<file path="src/rtl/l2_header_inserter.sv">
// l2_header_inserter: prepends dst/src MAC, optional 802.1Q tag and EtherType to a
// 64-bit payload stream with byte-accurate realignment. Optional feature: `VLAN_INSERT_EN.
module l2_header_inserter #(
    parameter int DATA_WIDTH = 64,
    parameter int CNT_WIDTH  = 16
) (
    input  logic                    clk,
    input  logic                    rst_n,
    input  logic                    hdr_valid,
    output logic                    hdr_ready,
    input  logic [47:0]             hdr_dst_mac,
    input  logic [47:0]             hdr_src_mac,
    input  logic [15:0]             hdr_ethertype,
`ifdef VLAN_INSERT_EN
    input  logic                    hdr_vlan_en,
    input  logic [15:0]             hdr_vlan_tci,
`endif
    input  logic [DATA_WIDTH-1:0]   s_tdata,
    input  logic [DATA_WIDTH/8-1:0] s_tkeep,
    input  logic                    s_tvalid,
    input  logic                    s_tlast,
    output logic                    s_tready,
    output logic [DATA_WIDTH-1:0]   m_tdata,
    output logic [DATA_WIDTH/8-1:0] m_tkeep,
    output logic                    m_tvalid,
    output logic                    m_tlast,
    input  logic                    m_tready,
    output logic [CNT_WIDTH-1:0]    tx_frame_count
);

    if (DATA_WIDTH != 64) begin : g_width_check
        $error("l2_header_inserter supports DATA_WIDTH=64 only");
    end

    typedef enum logic [2:0] {IDLE, HDR, MIX, PAY, FLUSH} state_t;

    state_t                 state_q, state_d;
    logic [143:0]           hdr_q, hdr_d;
    logic                   vlan_q, vlan_d;
    logic                   hdr_idx_q, hdr_idx_d;
    logic [47:0]            resid_q, resid_d;
    logic [7:0]             flush_keep_q, flush_keep_d;
    logic [63:0]            m_tdata_q, m_tdata_d;
    logic [7:0]             m_tkeep_q, m_tkeep_d;
    logic                   m_tlast_q, m_tlast_d;
    logic                   m_tvalid_q, m_tvalid_d;
    logic [CNT_WIDTH-1:0]   cnt_q, cnt_d;

    logic                   vlan_in;
    logic [15:0]            tci_in;
    logic [143:0]           hdr_in;
    logic                   out_adv;
    logic [3:0]             r_len;
    logic [3:0]             p_len;
    logic [3:0]             in_cnt;
    logic [47:0]            head_lo;
    logic [63:0]            mix_data;
    logic [47:0]            mix_resid;

`ifdef VLAN_INSERT_EN
    assign vlan_in = hdr_vlan_en;
    assign tci_in  = hdr_vlan_tci;
`else
    assign vlan_in = 1'b0;
    assign tci_in  = 16'h0000;
`endif

    // Header as a wire-ordered byte vector: byte n lives at [8n+7:8n].
    function automatic logic [143:0] build_hdr(input logic [47:0] dst, input logic [47:0] src,
                                               input logic [15:0] etype, input logic vlan,
                                               input logic [15:0] tci);
        logic [143:0] h;
        h = '0;
        for (int i = 0; i < 6; i++) begin
            h[8*i +: 8]     = dst[8*(5-i) +: 8];
            h[8*(6+i) +: 8] = src[8*(5-i) +: 8];
        end
        if (vlan) begin
            h[111:96]  = 16'h0081;
            h[127:112] = {tci[7:0], tci[15:8]};
            h[143:128] = {etype[7:0], etype[15:8]};
        end else begin
            h[111:96]  = {etype[7:0], etype[15:8]};
        end
        return h;
    endfunction

    function automatic logic [7:0] keep_mask(input logic [3:0] n);
        logic [7:0] m;
        for (int i = 0; i < 8; i++) m[i] = (4'(i) < n);
        return m;
    endfunction

    assign hdr_in  = build_hdr(hdr_dst_mac, hdr_src_mac, hdr_ethertype, vlan_in, tci_in);
    assign out_adv = !m_tvalid_q || m_tready;
    assign r_len   = vlan_q ? 4'd2 : 4'd6;
    assign p_len   = 4'd8 - r_len;

    // The mixed beat carries R leading bytes (header tail or residual) then P input bytes.
    always_comb begin
        in_cnt = '0;
        for (int i = 0; i < 8; i++) in_cnt = in_cnt + {3'b000, s_tkeep[i]};
        if (state_q == MIX) head_lo = vlan_q ? {32'h0, hdr_q[143:128]} : hdr_q[111:64];
        else                head_lo = resid_q;
        mix_data  = vlan_q ? {s_tdata[47:0], head_lo[15:0]} : {s_tdata[15:0], head_lo[47:0]};
        mix_resid = vlan_q ? {32'h0, s_tdata[63:48]} : s_tdata[63:16];
    end

    always_comb begin
        state_d      = state_q;
        hdr_d        = hdr_q;
        vlan_d       = vlan_q;
        hdr_idx_d    = hdr_idx_q;
        resid_d      = resid_q;
        flush_keep_d = flush_keep_q;
        m_tdata_d    = m_tdata_q;
        m_tkeep_d    = m_tkeep_q;
        m_tlast_d    = m_tlast_q;
        m_tvalid_d   = m_tvalid_q & ~m_tready;
        cnt_d        = cnt_q + {{(CNT_WIDTH-1){1'b0}}, m_tvalid_q & m_tready & m_tlast_q};
        hdr_ready    = (state_q == IDLE);
        s_tready     = ((state_q == MIX) || (state_q == PAY)) && out_adv;
        case (state_q)
            IDLE: begin
                if (hdr_valid) begin
                    hdr_d     = hdr_in;
                    vlan_d    = vlan_in;
                    hdr_idx_d = 1'b0;
                    state_d   = HDR;
                    // Emit the first header beat straight away when the output is free.
                    if (out_adv) begin
                        m_tdata_d  = hdr_in[63:0];
                        m_tkeep_d  = 8'hFF;
                        m_tlast_d  = 1'b0;
                        m_tvalid_d = 1'b1;
                        hdr_idx_d  = 1'b1;
                        state_d    = vlan_in ? HDR : MIX;
                    end
                end
            end
            HDR: begin
                if (out_adv) begin
                    m_tdata_d  = hdr_idx_q ? hdr_q[127:64] : hdr_q[63:0];
                    m_tkeep_d  = 8'hFF;
                    m_tlast_d  = 1'b0;
                    m_tvalid_d = 1'b1;
                    if (hdr_idx_q || !vlan_q) state_d = MIX;
                    else                      hdr_idx_d = 1'b1;
                end
            end
            MIX, PAY: begin
                if (s_tvalid && s_tready) begin
                    m_tdata_d  = mix_data;
                    m_tvalid_d = 1'b1;
                    resid_d    = mix_resid;
                    state_d    = PAY;
                    if (s_tlast && (in_cnt <= p_len)) begin
                        m_tkeep_d = keep_mask(r_len + in_cnt);
                        m_tlast_d = 1'b1;
                        state_d   = IDLE;
                    end else begin
                        m_tkeep_d = 8'hFF;
                        m_tlast_d = 1'b0;
                        if (s_tlast) begin
                            flush_keep_d = keep_mask(in_cnt - p_len);
                            state_d      = FLUSH;
                        end
                    end
                end
            end
            FLUSH: begin
                if (out_adv) begin
                    m_tdata_d  = {16'h0000, resid_q};
                    m_tkeep_d  = flush_keep_q;
                    m_tlast_d  = 1'b1;
                    m_tvalid_d = 1'b1;
                    state_d    = IDLE;
                end
            end
            default: state_d = IDLE;
        endcase
    end

    always_ff @(posedge clk or negedge rst_n) begin
        if (!rst_n) begin
            state_q      <= IDLE;
            hdr_q        <= '0;
            vlan_q       <= 1'b0;
            hdr_idx_q    <= 1'b0;
            resid_q      <= '0;
            flush_keep_q <= '0;
            m_tdata_q    <= '0;
            m_tkeep_q    <= '0;
            m_tlast_q    <= 1'b0;
            m_tvalid_q   <= 1'b0;
            cnt_q        <= '0;
        end else begin
            state_q      <= state_d;
            hdr_q        <= hdr_d;
            vlan_q       <= vlan_d;
            hdr_idx_q    <= hdr_idx_d;
            resid_q      <= resid_d;
            flush_keep_q <= flush_keep_d;
            m_tdata_q    <= m_tdata_d;
            m_tkeep_q    <= m_tkeep_d;
            m_tlast_q    <= m_tlast_d;
            m_tvalid_q   <= m_tvalid_d;
            cnt_q        <= cnt_d;
        end
    end

    assign m_tdata        = m_tdata_q;
    assign m_tkeep        = m_tkeep_q;
    assign m_tlast        = m_tlast_q;
    assign m_tvalid       = m_tvalid_q;
    assign tx_frame_count = cnt_q;

`ifndef SYNTHESIS
    always @(posedge clk) begin
        if (rst_n && s_tvalid && s_tready)
            assert (s_tkeep != '0) else $error("l2_header_inserter: empty input beat");
    end
`endif

endmodule

</file>
<file path="config.mk">
export PLATFORM = ihp-sg13g2
export DESIGN_NAME = l2_header_inserter
export DESIGN_NICKNAME = d
export VERILOG_FILES = /design/src/rtl/l2_header_inserter.sv
export SDC_FILE = /design/constraint.sdc
export NUM_CORES = 1
export LEC_CHECK = 0
export BUFFER_PORTS_ARGS = -buffer_cell sg13g2_buf_2
export CAP_MARGIN = 20
export CORE_MARGIN = 35
export CORE_UTILIZATION = 43
export CTS_CLUSTER_SIZE = 6
export DETAILED_ROUTE_END_ITERATION = 10
export GPL_TIMING_DRIVEN = 0
export PLACE_DENSITY = 0.81
export SLEW_MARGIN = 5
export SYNTH_ARGS = -nofsm -noshare
export SYNTH_HDL_FRONTEND = slang
export SYNTH_SLANG_ARGS = --single-unit
</file>
<file path="constraint.sdc">
create_clock -name clk -period 1.5 [get_ports clk]
set_input_delay 0.15 -clock clk [delete_from_list [all_inputs] [get_ports clk]]
set_output_delay 0.15 -clock clk [all_outputs]
set_load 0.05 [all_outputs]
</file>
==> results of run 1 <==
[metrics by stage]
stage / hold WS [ns] / std cells
after detailed placement: 0.269 / 1364
after global placement: 0.265 / 1256
final: 0.0297 / 1477
after CTS: 0.00205 / 1444
after floorplan: 0.247 / 978
after global routing: 0.0000416 / 1477
[worst max-delay path, stage by stage, from the launching register on]
cell      delay [ns]
dfrbpq_2        0.20
buf_8           0.08
buf_16          0.07
nor3_2          0.05
buf_2           0.08
or2_2           0.16
buf_8           0.10
buf_16          0.08
buf_16          0.08
a221oi_1        0.29
o21ai_1         0.11
[final timing paths]
path / from / to / slack, ns / cells past startpoint
worst min-delay path: s_tdata[46] / resid_q[30] / 0.03 / 2
max in group asynchronous: rst_n / hdr_q[5] / 0.37 / 5
min in group asynchronous: rst_n / m_tdata[63] / 0.37 / 3
worst min register to register: flush_keep_q[6] / flush_keep_q[6] / 0.27 / 1
worst max-delay path: state_q[1] / m_tdata[2] / 0.05 / 10
worst max register to register: state_q[1] / m_tdata[2] / 0.05 / 10
[cell families after synthesis]
logic type	count (synthesis)
simple gates	161
xor+xnor	22
compound gates	225
flops	261
mux	166
buf+inv	143
[cells in the mapped netlist]
library cell,instances,share of area [%]
or2_1,4,0.17
nor3_2,1,0.078
or3_1,1,0.060
a22oi_1,76,3.9
and2_2,1,0.052
nor2b_1,7,0.30
nand3b_1,1,0.060
a21o_1,19,1.1
xnor2_1,16,1.1
nand4_1,3,0.16
and2_1,5,0.22
nand2_2,1,0.052
and4_1,1,0.069
a221oi_1,48,3.3
buf_2,22,0.95
and4_2,3,0.23
a21oi_1,23,0.99
buf_4,4,0.28
nand3_1,14,0.60
nor2_1,18,0.62
nand2_1,86,3.0
nor4_1,5,0.26
dfrbpq_1,261,61
inv_1,67,1.7
mux2_1,166,14
and3_1,1,0.060
buf_8,4,0.45
nand2b_1,4,0.17
buf_1,46,1.6
xor2_1,6,0.41
o21ai_1,59,2.5
nor3_1,5,0.22
[report_power, final]
group / internal [W] / switching [W]
Sequential: 0.0138 / 0.00110
Clock: 0.00517 / 0.00231
Combinational: 0.00489 / 0.00554
Total: 0.0238 / 0.00896
[layer usage]
layer	GRT usage, %	vias to the layer above
Metal5	0	-
Metal4	0.0298	2
Metal3	14.9	262
Metal2	21.8	4653
Metal1	-	4708
[flip-flops by register name (all words and copies together) (netlist names)]
signal / flops
state_q: 3
hdr_q: 112
resid_q: 48
flush_keep_q: 7
m_tkeep: 8
m_tlast: 1
m_tdata: 64
tx_frame_count: 16
hdr_idx_q: 1
m_tvalid: 1
[final cells by class]
class | instances | area [um^2] | share of cell area [%]
multi-input combinational | 574 | 7270 | 25.5
buffer | 69 | 904 | 3.17
timing repair buffer | 439 | 4700 | 16.5
inverter | 67 | 365 | 1.28
sequential | 261 | 12800 | 44.9
clock buffer | 67 | 2480 | 8.69
[repair_timing]
item	4_1_cts	5_1_grt
hold buffers	2	22
pin swaps	11	16
setup endpoints to repair	200	153
hold endpoints to repair	2	22
gates resized for setup	133	85
setup buffers	15	14
==> results by stage, run 1 <==
Timing:
- The clock skew after layout is 0.00719 ns.
- Setup repair after global routing could not meet its margin everywhere.
- The setup-violating endpoint count in the final report is 0.
- The number of max-slew violations in the final report is 0.
- The final number of hold-violating endpoints was 0.
- Measured against its own limit, the worst slew margin works out to 87.7%.
- The maximum operating frequency is 690 MHz.
- The final worst-path cycle share is 96.6%.
- The max-fanout violation count is 0.
- At the pin with the least slew margin, the transition time is 0.309 ns.
- The final worst-path setup slack is 0.0504 ns.
- In the final timing run, aggregate negative setup slack is 0 ns.
- The minimum clock period is 1.45 ns.

Placement:
- Buffers placed on the I/O ports in this run total 278.
- The congestion estimate from routability-driven global placement came to 0.579.
- The total half-perimeter wirelength after legalization and detailed placement is 48900 um.
- At the placement stage, the worst setup path has a slack of -0.618 ns.
- In this run the cell area measured after placement is 24300 um^2.

Route:
- After detailed routing, the number of remaining DRC violations is 0.
- The wire length per cell is 41.5 um.
- The highest signal layer in the routed design is Metal5.
- The Metal3 layer wire length in the routed design is 27700 um.
- The first detailed-routing pass took 4 iterations.
- The wire length on Metal4 is 1480 um.
- Once detail routing completed, the nets flagged for antenna violations numbered 0.
- The detailed-routing wirelength on Metal2 is 32000 um.
- The initial DRC count is 513.
- The via count normalized by instance count is 6.52.
- The vias after detailed routing is 9625.
- For this block, the routed nets add up to 61200 um of wire.

Worst hold path:
- The kind of path behind the tightest hold check is primary input to flop.

Floorplan:
- The die covers 84700 um^2.
- The starting density of the core is 44.2%.
- The floorplan die width is 291 um.
- The height of the die is 291 um.
- In this run the standard cell core region covers 47600 um^2.
- The standard-cell row count is 57.
- The number of ports placed on the die boundary is 282.
- During tapcell insertion the tool placed 0 well taps.

GRT:
- The initial antenna violation count came to 0.
- The pin count of the biggest net entering global routing is 9.
- In the global route stage, overall resource usage came out at 9.02%.
- The total overflow left after global routing is 0.
- The wire length of the first global-routing pass is 85500 um.
- The via count of the first global-routing pass was 10041.

Synth:
- The area share of xor/xnor cells in the synthesized design is 1.52%.
- The proportion of synthesized area in mux cells is 14.3%.
- The netlist area before placement is 21000 um^2.
- The synthesized netlist devotes 6.36% of its cell area to simple gates.
- The compound-cell area share of the yosys netlist is 11.9%.
- The number of instances in the synthesized netlist is 978.
- The post-synthesis register bit count is 261.
- Sequential cells were found to cover 60.9% of the synthesized design area.
- For this run, the number of Yosys warnings is 1.
- The largest family of logic cells by synthesized area is multiplexers.
- The number of nets in the synthesized netlist is 1168.
- Dividing the synthesized area by the synthesized cell count gives 21.5 um^2.
- The number of different library cells in the post-synthesis netlist is 32.

Layout:
- The top cell types in the final layout, fill and taps aside, are buf_2 (309), dfrbpq_1 (257), mux2_1 (166).
- The number of diodes added for antenna fixing is 0.
- From synthesis to final layout, the design area changed by 35.7%.
- Leaving out fill and tap cells, the most frequent cell in the layout is buf_2.
- The final layout net count is 1655.
- The utilization after layout is 59.9%.
- The final instance area is 28500 um^2.
- The fraction of layout instances using a drive strength above 1 is 32.3%.
- The number of filler cells placed in the layout is 2260.

Clock network:
- The later pin in the worst-skew pair is clocked with a latency of 0.31 ns.
- The clock-pin slew reported for the worst setup and hold paths after clock tree synthesis is 0.02 ns.
- The maximum buffer depth of the clock tree is 3.
- TritonCTS built the clock tree.
- The count of H-tree levels built during CTS is 3.
- The number of CTS-inserted buffers is 53.
- The master cell of the clock root buffer is buf_8.
- The clock drives 261 sinks.

Worst setup path:
- STA puts the critical path data required time at 1.68 ns.
- The kind of end point of the critical path is a flop.
- Along the worst path, the maximum fanout reaches 8.
- The arrival time at the worst endpoint is 1.63 ns.
- STA classifies the critical path startpoint as a flop.
- The category of the most critical setup path is flop to flop.

Status:
- The flow ran to the end, and the final reports show no timing, DRC or antenna violations.

Power and ir drop:
- The maximum resistive drop on vdd is 18.5 mV.
- The power density of the placed cells is 1150 nW/um^2.
- Summed over all cells, the static leakage comes to 1470 nW.
- The power after layout is 0.0328 W.

Flow run:
- The tool flagged a number of max-cap violations equal to 0.
No activity file was read; power rests on OpenSTA's default activity.
==> inputs of run 2 (changes only) <==
CELL_PAD_IN_SITES_DETAIL_PLACEMENT = 2   (was default)
CELL_PAD_IN_SITES_GLOBAL_PLACEMENT = 2   (was default)
CORE_UTILIZATION = 34   (was 43)
PLACE_DENSITY = 0.89   (was 0.81)
REMOVE_ABC_BUFFERS = 1   (was default)
==> results by stage, run 2 (synthesis gave the netlist of run 1 again) <==
Status:
- Result of the run: finished with violations (was complete, no violations).
- The final reports fail on setup timing.

Route:
- The first-pass iteration count of the detailed router is 5 (was 4).
- The wire length on Metal4 was 2190 um (was 1480 um).
- The total detailed-routing wirelength is 75500 um (was 61200 um).
- The initial DRC count is 674 (was 513).
- The vias after detailed routing is 10267 (was 9625).
- The wire length per cell is 50.5 um (was 41.5 um).
- The count of nets left with antenna violations after detail routing is 0 (unchanged).
- The remaining routing DRC violations was 0 (unchanged).
- The via count normalized by instance count is 6.88 (was 6.52).
- The Metal3 layer wire length in the routed design is 30500 um (was 27700 um).
- The detailed-routing wirelength on Metal2 is 42700 um (was 32000 um).

Worst setup path:
- The dominant delay contributor by cell family on the critical path is simple AND/OR/NAND/NOR gates (was buffers and inverters).
- The largest stage delay on the critical path is 0.20 ns (was 0.29 ns).
- The data required time at the worst endpoint came to 1.65 ns (was 1.68 ns).
- Cell-by-cell trace of the critical path: buf_8 > nor3_2 > nor2b_2 > or3_1 > nand2b_2 > buf_8 > buf_2 > buf_8 > buf_4 > nand2_2 > o21ai_1 (was buf_8 > buf_16 > nor3_2 > buf_2 > or2_2 > buf_8 > buf_16 > buf_16 > a221oi_1 > o21ai_1).
- The kind of end point of the critical path was a flop (unchanged).
- The critical-path maximum fanout was 8 (unchanged).
- The slowest cell on the critical path was dfrbpq_2 (was a221oi_1).
- The most frequent cell on the critical path is buf_8 (was buf_16).
- The arrival time at the worst endpoint was 1.72 ns (was 1.63 ns).
- The category of the most critical setup path is flop to flop (unchanged).
- The sum of buffers and inverters on the critical path is 5 (was 6).
- The launching element type of the critical path is a flop (unchanged).

GRT:
- The remaining global-route overflow is 0 (unchanged).
- The Metal4 layer usage reported by global route is 0.248% (was 0.0298%).
- The Metal2 usage is 23.0% (was 21.8%).
- The initial antenna violation count is 0 (unchanged).
- The wire length of the first global-routing pass came to 100000 um (was 85500 um).
- The most used routing layer in global routing is Metal2 (unchanged).
- The pin count of the biggest net entering global routing was 9 (unchanged).
- The global-route usage over all layers is 8.91% (was 9.02%).
- The via count of the first global-routing pass came to 10691 (was 10041).
- The Metal3 track utilization from global routing is 13.3% (was 14.9%).

Timing:
- The max-fanout violation count is 0 (unchanged).
- The slew at the pin with the worst max-slew slack came to 0.302 ns (was 0.309 ns).
- The final worst-path cycle share was 105% (was 96.6%).
- The max-slew headroom at the worst pin is 88.0% (was 87.7%).
- The final-layout setup total negative slack came to -0.125 ns (was 0 ns).
- The setup-violating endpoint count in the final report is 5 (was 0).
- The final worst-path setup slack was -0.0741 ns (was 0.0504 ns).
- The final number of hold-violating endpoints is 0 (unchanged).
- The minimum clock period is 1.57 ns (was 1.45 ns).
- The maximum operating frequency is 635 MHz (was 690 MHz).
- RSZ-0062 raised after global routing: true (unchanged).
- The number of max-slew violations in the final report is 0 (unchanged).
- The worst hold margin came to 0.0277 ns (was 0.0297 ns).
- The clock skew after layout came to 0.00909 ns (was 0.00719 ns).

Placement:
- The instance count after placement with tap cells included came to 1327 (was 1364).
- The total half-perimeter wirelength after legalization and detailed placement is 53300 um (was 48900 um).
- The routability congestion estimate from global placement is 0.576 (was 0.579).
- The count of buffers inserted at the top-level ports was 281 (was 278).

Clock network:
- The master cell of the clock root buffer is buf_8 (unchanged).
- The clock-pin slew reported for the worst setup and hold paths after clock tree synthesis is 0.02 ns (about the same).
- The latest clock arrival within the worst-skew pair is 0.32 ns (was 0.31 ns).
- The clock sink count came to 261 (unchanged).
- The number of CTS-inserted buffers was 53 (unchanged).
- The maximum buffer depth of the clock tree is 3 (unchanged).
- The count of H-tree levels built during CTS is 3 (unchanged).
- The CTS tree is done (unchanged).

Floorplan:
- The core area is 61000 um^2 (was 47600 um^2).
- The floorplan die area came to 102000 um^2 (was 84700 um^2).
- The number of ports placed on the die boundary is 282 (unchanged).
- The tap cell count is 0 (unchanged).
- The starting density of the core is 34.5% (was 44.2%).
- The floorplan die width is 319 um (was 291 um).
- The height of the die is 319 um (was 291 um).
- The standard-cell row count is 65 (was 57).

Layout:
- Most frequent cells in the layout: buf_2 (302), dfrbpq_1 (255), mux2_1 (166) (was buf_2 (309), dfrbpq_1 (257), mux2_1 (166)).
- The number of diodes added for antenna fixing is 0 (unchanged).
- The utilization after layout is 47.5% (was 59.9%).
- The number of filler cells placed in the layout is 3604 (was 2260).
- The final layout net count is 1680 (was 1655).
- The commonest non-fill, non-tap cell in the layout is buf_2 (unchanged).
- The post-layout instance count excluding filler cells came to 1493 (was 1477).
- The flip-flop count of the largest register, all copies and words added came to 112 (unchanged).
- The area added between synthesis and finish is 37.9% (was 35.7%).
- The fraction of layout instances using a drive strength above 1 came to 31.0% (was 32.3%).
- The register with the most flip-flops was hdr_q (unchanged).

Worst hold path:
- The kind of path behind the tightest hold check is primary input to flop (unchanged).

Power and ir drop:
- The leakage dissipation was 2240 nW (was 1470 nW).
- The power density of the placed cells is 1150 nW/um^2 (about the same).
- The maximum resistive drop on vdd came to 19.4 mV (was 18.5 mV).

Flow run:
- The number of violations of the max-capacitance limit is 0 (unchanged).
run 2: cell types whose count changed in the layout (fill, tap and decap cells not counted), moves of 2 or more:
cell	delta
buf_1	-30
buf_16	-2
buf_2	-7
buf_4	+4
buf_8	-5
dfrbpq_1	-2
dfrbpq_2	+2
dlygate4sd3_1	+56
nand2_1	+8
nand2_2	-8
nor2b_1	-2
nor2b_2	+2
run 2: routing by layer:
| layer | up-vias | share of wire, % |
|---|---|---|
| Metal5 | - | 0.068 |
| Metal2 | 5251 | 57 |
| Metal4 | 8 | 2.9 |
| Metal3 | 253 | 40 |
| Metal1 | 4755 | - |
run 2: cell type report:
| cell class | count | area (um^2) | area share (%) |
|---|---|---|---|
| clock buffer | 58 | 2410 | 8.33 |
| inverter | 67 | 365 | 1.26 |
| multi-input combinational | 574 | 7240 | 25.0 |
| sequential | 261 | 12800 | 44.2 |
| timing repair buffer | 533 | 6150 | 21.2 |
run 2: power breakdown:
part / internal, W / total, W / switching (W)
sequential: 0.0138 / 0.0150 / 0.00129
combinational: 0.00470 / 0.0106 / 0.00594
clock: 0.00510 / 0.00755 / 0.00244
run 2: final timing paths:
path	from	end	slack, ns	cells after the start
max in group asynchronous	rst_n	hdr_q[99]	0.16	6
hold reg to reg	m_tdata[45]	m_tdata[45]	0.28	2
min in group asynchronous	rst_n	hdr_q[42]	0.48	3
setup / recovery	state_q[1]	m_tdata[19]	-0.07	11
hold / removal	s_tdata[19]	resid_q[3]	0.03	2
setup reg to reg	state_q[1]	m_tdata[19]	-0.07	11
run 2: repair_timing:
action,4_1_cts,5_1_grt
resized for setup,171,64
hold endpoints to repair,38,42
setup buffers,20,12
setup endpoints to repair,236,164
pin swaps,11,13
hold buffers,38,42
run 2: through the flow:
| stage | worst slack, ns | cell area [um^2] | power [W] |
|---|---|---|---|
| global placement | -5.76 | 22900 | 0.0225 |
| detailed placement | -1.38 | 23900 | 0.0237 |
| CTS | -0.00715 | 27800 | 0.0322 |
| floorplan | -2.24 | 20300 | 0.0206 |
| global route | -0.122 | 29000 | 0.0344 |
| finish | -0.0741 | 29000 | 0.0332 |
==> inputs of run 3 (changes only) <==
==> constraint.sdc (replaced) <==
create_clock -name clk -period 1.5 [get_ports clk]
set_input_delay 0.45 -clock clk [delete_from_list [all_inputs] [get_ports clk]]
set_output_delay 0.45 -clock clk [all_outputs]
set_load 0.05 [all_outputs]
==> results by stage, run 3 (synthesis gave the netlist of run 1 again) <==
Status:
- Result of the run: finished with violations (unchanged).
- Failing checks: setup timing (unchanged).

Worst setup path:
- The reg-to-reg startpoint is state_q[1] (unchanged).
- The data required time at the worst endpoint came to 1.70 ns (was 1.65 ns).
- The category of the most critical setup path was flop to flop (unchanged).
- Cell-by-cell trace of the critical path: buf_8 > nor3_2 > nor2b_2 > or3_1 > nand2b_2 > buf_8 > buf_4 > buf_8 > buf_8 > a21oi_1 > a21o_1 (was buf_8 > nor3_2 > nor2b_2 > or3_1 > nand2b_2 > buf_8 > buf_2 > buf_8 > buf_4 > nand2_2 > o21ai_1).
- The sum of buffers and inverters on the critical path is 5 (unchanged).
- The critical-path maximum fanout was 8 (unchanged).
- The depth of the worst register-to-register path is 11 (unchanged).
- The most frequent cell on the critical path is buf_8 (unchanged).
- The kind of end point of the critical path is a flop (unchanged).
- The arrival time at the worst endpoint is 1.70 ns (was 1.72 ns).
- The largest stage delay on the critical path is 0.20 ns (about the same).
- The register-to-register setup slack was -0.0008 ns (was -0.07 ns).
- The dominant delay contributor by cell family on the critical path is simple AND/OR/NAND/NOR gates (unchanged).
- The slowest cell on the critical path is dfrbpq_2 (unchanged).
- The launching element type of the critical path is a flop (unchanged).
- The capture point of the worst reg-to-reg path was m_tdata[59] (was m_tdata[19]).

Timing:
- The max-fanout violation count is 0 (unchanged).
- The clock skew after layout is 0.0104 ns (was 0.00909 ns).
- The minimum clock period came to 1.50 ns (was 1.57 ns).
- The final-layout setup total negative slack is -0.000849 ns (was -0.125 ns).
- The number of max-slew violations in the final report is 0 (unchanged).
- The final number of hold-violating endpoints is 0 (unchanged).
- The slew at the pin with the worst max-slew slack came to 0.353 ns (was 0.302 ns).
- The maximum operating frequency was 666 MHz (was 635 MHz).
- The max-slew headroom at the worst pin is 85.9% (was 88.0%).
- RSZ-0062 raised after global routing: true (unchanged).
- The final worst-path setup slack is -0.000849 ns (was -0.0741 ns).
- The setup-violating endpoint count in the final report is 1 (was 5).
- The final worst-path cycle share is 100% (was 105%).

Placement:
- The instance count after placement with tap cells included is 1327 (unchanged).
- The post-place setup slack is -1.38 ns (unchanged).
- The count of buffers inserted at the top-level ports is 281 (unchanged).
- The routability congestion estimate from global placement was 0.576 (unchanged).
- The placement-stage cell area was 23900 um^2 (unchanged).
- The total half-perimeter wirelength after legalization and detailed placement is 53300 um (unchanged).

Floorplan:
- The tap cell count is 0 (unchanged).
- The floorplan die width is 319 um (unchanged).
- The starting density of the core is 34.5% (unchanged).
- The number of ports placed on the die boundary is 282 (unchanged).
- The standard-cell row count is 65 (unchanged).
- The floorplan die area is 102000 um^2 (unchanged).
- The height of the die is 319 um (unchanged).
- The core area came to 61000 um^2 (unchanged).

Route:
- The initial DRC count is 550 (was 674).
- The total detailed-routing wirelength is 69900 um (was 75500 um).
- The count of nets left with antenna violations after detail routing is 0 (unchanged).
- The remaining routing DRC violations is 0 (unchanged).
- The wire length per cell is 49.1 um (was 50.5 um).
- The vias after detailed routing is 9627 (was 10267).
- The via count normalized by instance count was 6.76 (was 6.88).
- The first-pass iteration count of the detailed router is 4 (was 5).

Layout:
- Most frequent cells in the layout: buf_2 (303), dfrbpq_1 (255), mux2_1 (164) (was buf_2 (302), dfrbpq_1 (255), mux2_1 (166)).
- The commonest non-fill, non-tap cell in the layout is buf_2 (unchanged).
- The number of diodes added for antenna fixing is 0 (unchanged).
- The flip-flop count of the largest register, all copies and words added is 112 (unchanged).
- The fraction of layout instances using a drive strength above 1 was 33.1% (was 31.0%).
- The final instance area was 27800 um^2 (was 29000 um^2).
- The register area is 12800 um^2 (unchanged).
- The area added between synthesis and finish is 32.3% (was 37.9%).
- The number of filler cells placed in the layout is 3679 (was 3604).
- The multi-input gate area in the final layout was 7260 um^2 (was 7240 um^2).
- The utilization after layout is 45.6% (was 47.5%).
- The final layout net count came to 1612 (was 1680).
- The register with the most flip-flops is hdr_q (unchanged).
- The post-layout instance count excluding filler cells is 1425 (was 1493).

Clock network:
- The clock-pin slew reported for the worst setup and hold paths after clock tree synthesis came to 0.02 ns (about the same).
- The hold-fix buffer count after cts came to 0 (was 38).
- The CTS tree was done (unchanged).
- The master cell of the clock root buffer was buf_8 (unchanged).
- The clock sink count is 261 (unchanged).
- The count of H-tree levels built during CTS is 3 (unchanged).
- The maximum buffer depth of the clock tree is 3 (unchanged).
- The latest clock arrival within the worst-skew pair is 0.32 ns (about the same).
- The number of CTS-inserted buffers came to 53 (unchanged).

GRT:
- The pin count of the biggest net entering global routing came to 9 (unchanged).
- The remaining global-route overflow is 0 (unchanged).
- The global-route usage over all layers is 8.61% (was 8.91%).
- The initial antenna violation count is 0 (unchanged).
- The wire length of the first global-routing pass is 97000 um (was 100000 um).
- The via count of the first global-routing pass is 10569 (was 10691).

Worst hold path:
- The sink of the worst hold path is m_tdata[8] (was resid_q[3]).
- The start point of the worst hold path is m_tdata[8] (was s_tdata[19]).
- The kind of path behind the tightest hold check is flop to flop (was primary input to flop).
- The count of cells along the worst hold path was 2 (unchanged).

Flow run:
- The number of violations of the max-capacitance limit was 0 (unchanged).

Power and ir drop:
- The power density of the placed cells came to 1180 nW/um^2 (was 1150 nW/um^2).
- The leakage dissipation is 2290 nW (was 2240 nW).
- The maximum resistive drop on vdd is 17.9 mV (was 19.4 mV).
## run 3: cell count changes in the layout (fill, tap and decap cells not counted), sizes merged
cell         delta
dlygate4sd3    -80
buf            +12
## run 3: how the worst max path moves through the flow
stage / from / end / slack [ns] / depth (start not counted)
2_1_floorplan: state_q[2] / hdr_idx_q / -2.24 / 3
3_3_place_gp: state_q[0] / m_tdata[7] / -5.76 / 6
6_report: state_q[1] / m_tdata[59] / -0.0008 / 11
5_1_grt: state_q[1] / m_tdata[57] / -0.07 / 11
3_5_place_dp: state_q[1] / flush_keep_q[2] / -1.38 / 11
4_1_cts: state_q[1] / flush_keep_q[2] / -0.008 / 10
## run 3: power by group
part / internal [W] / switching, W
logic: 0.00453 / 0.00566
registers: 0.0138 / 0.00119
clock network: 0.00510 / 0.00241
total: 0.0234 / 0.00926
## run 3: what timing repair did
action                                  in CTS  in global routing
pin swaps                                   14                 18
setup buffers                               22                 24
endpoints found under the setup margin     269                200
gates resized for setup                    186                 61
## run 3: routing by layer
metal   routed length, um  vias to the layer above  share of wire, %  track usage (%)
Metal5                  0                        -                 0                0
Metal4               1740                        0               2.5            0.289
Metal3              29700                      154                43             13.3
Metal2              38400                     4856                55             21.7
Metal1                  -                     4617                 -                -
## run 3: layout make-up
class | count | area share (%)
sequential | 261 | 46.0
multi-input combinational | 574 | 26.1
timing repair buffer | 465 | 17.8
clock buffer | 58 | 8.68
inverter | 67 | 1.32
## run 3: worst register-to-register path, stage delays in order, from the launching register on
cell,delay (ns)
dfrbpq_2,0.20
buf_8,0.08
nor3_2,0.19
nor2b_2,0.17
or3_1,0.09
nand2b_2,0.12
buf_8,0.11
buf_4,0.11
buf_8,0.09
buf_8,0.08
a21oi_1,0.04
a21o_1,0.11
## run 3: per-stage QoR
stage,hold slack [ns],total power [W]
3_5_place_dp,0.268,0.0237
3_3_place_gp,0.267,0.0225
6_report,0.279,0.0327
4_1_cts,0.277,0.0323
5_1_grt,0.272,0.0339
2_1_floorplan,0.255,0.0206
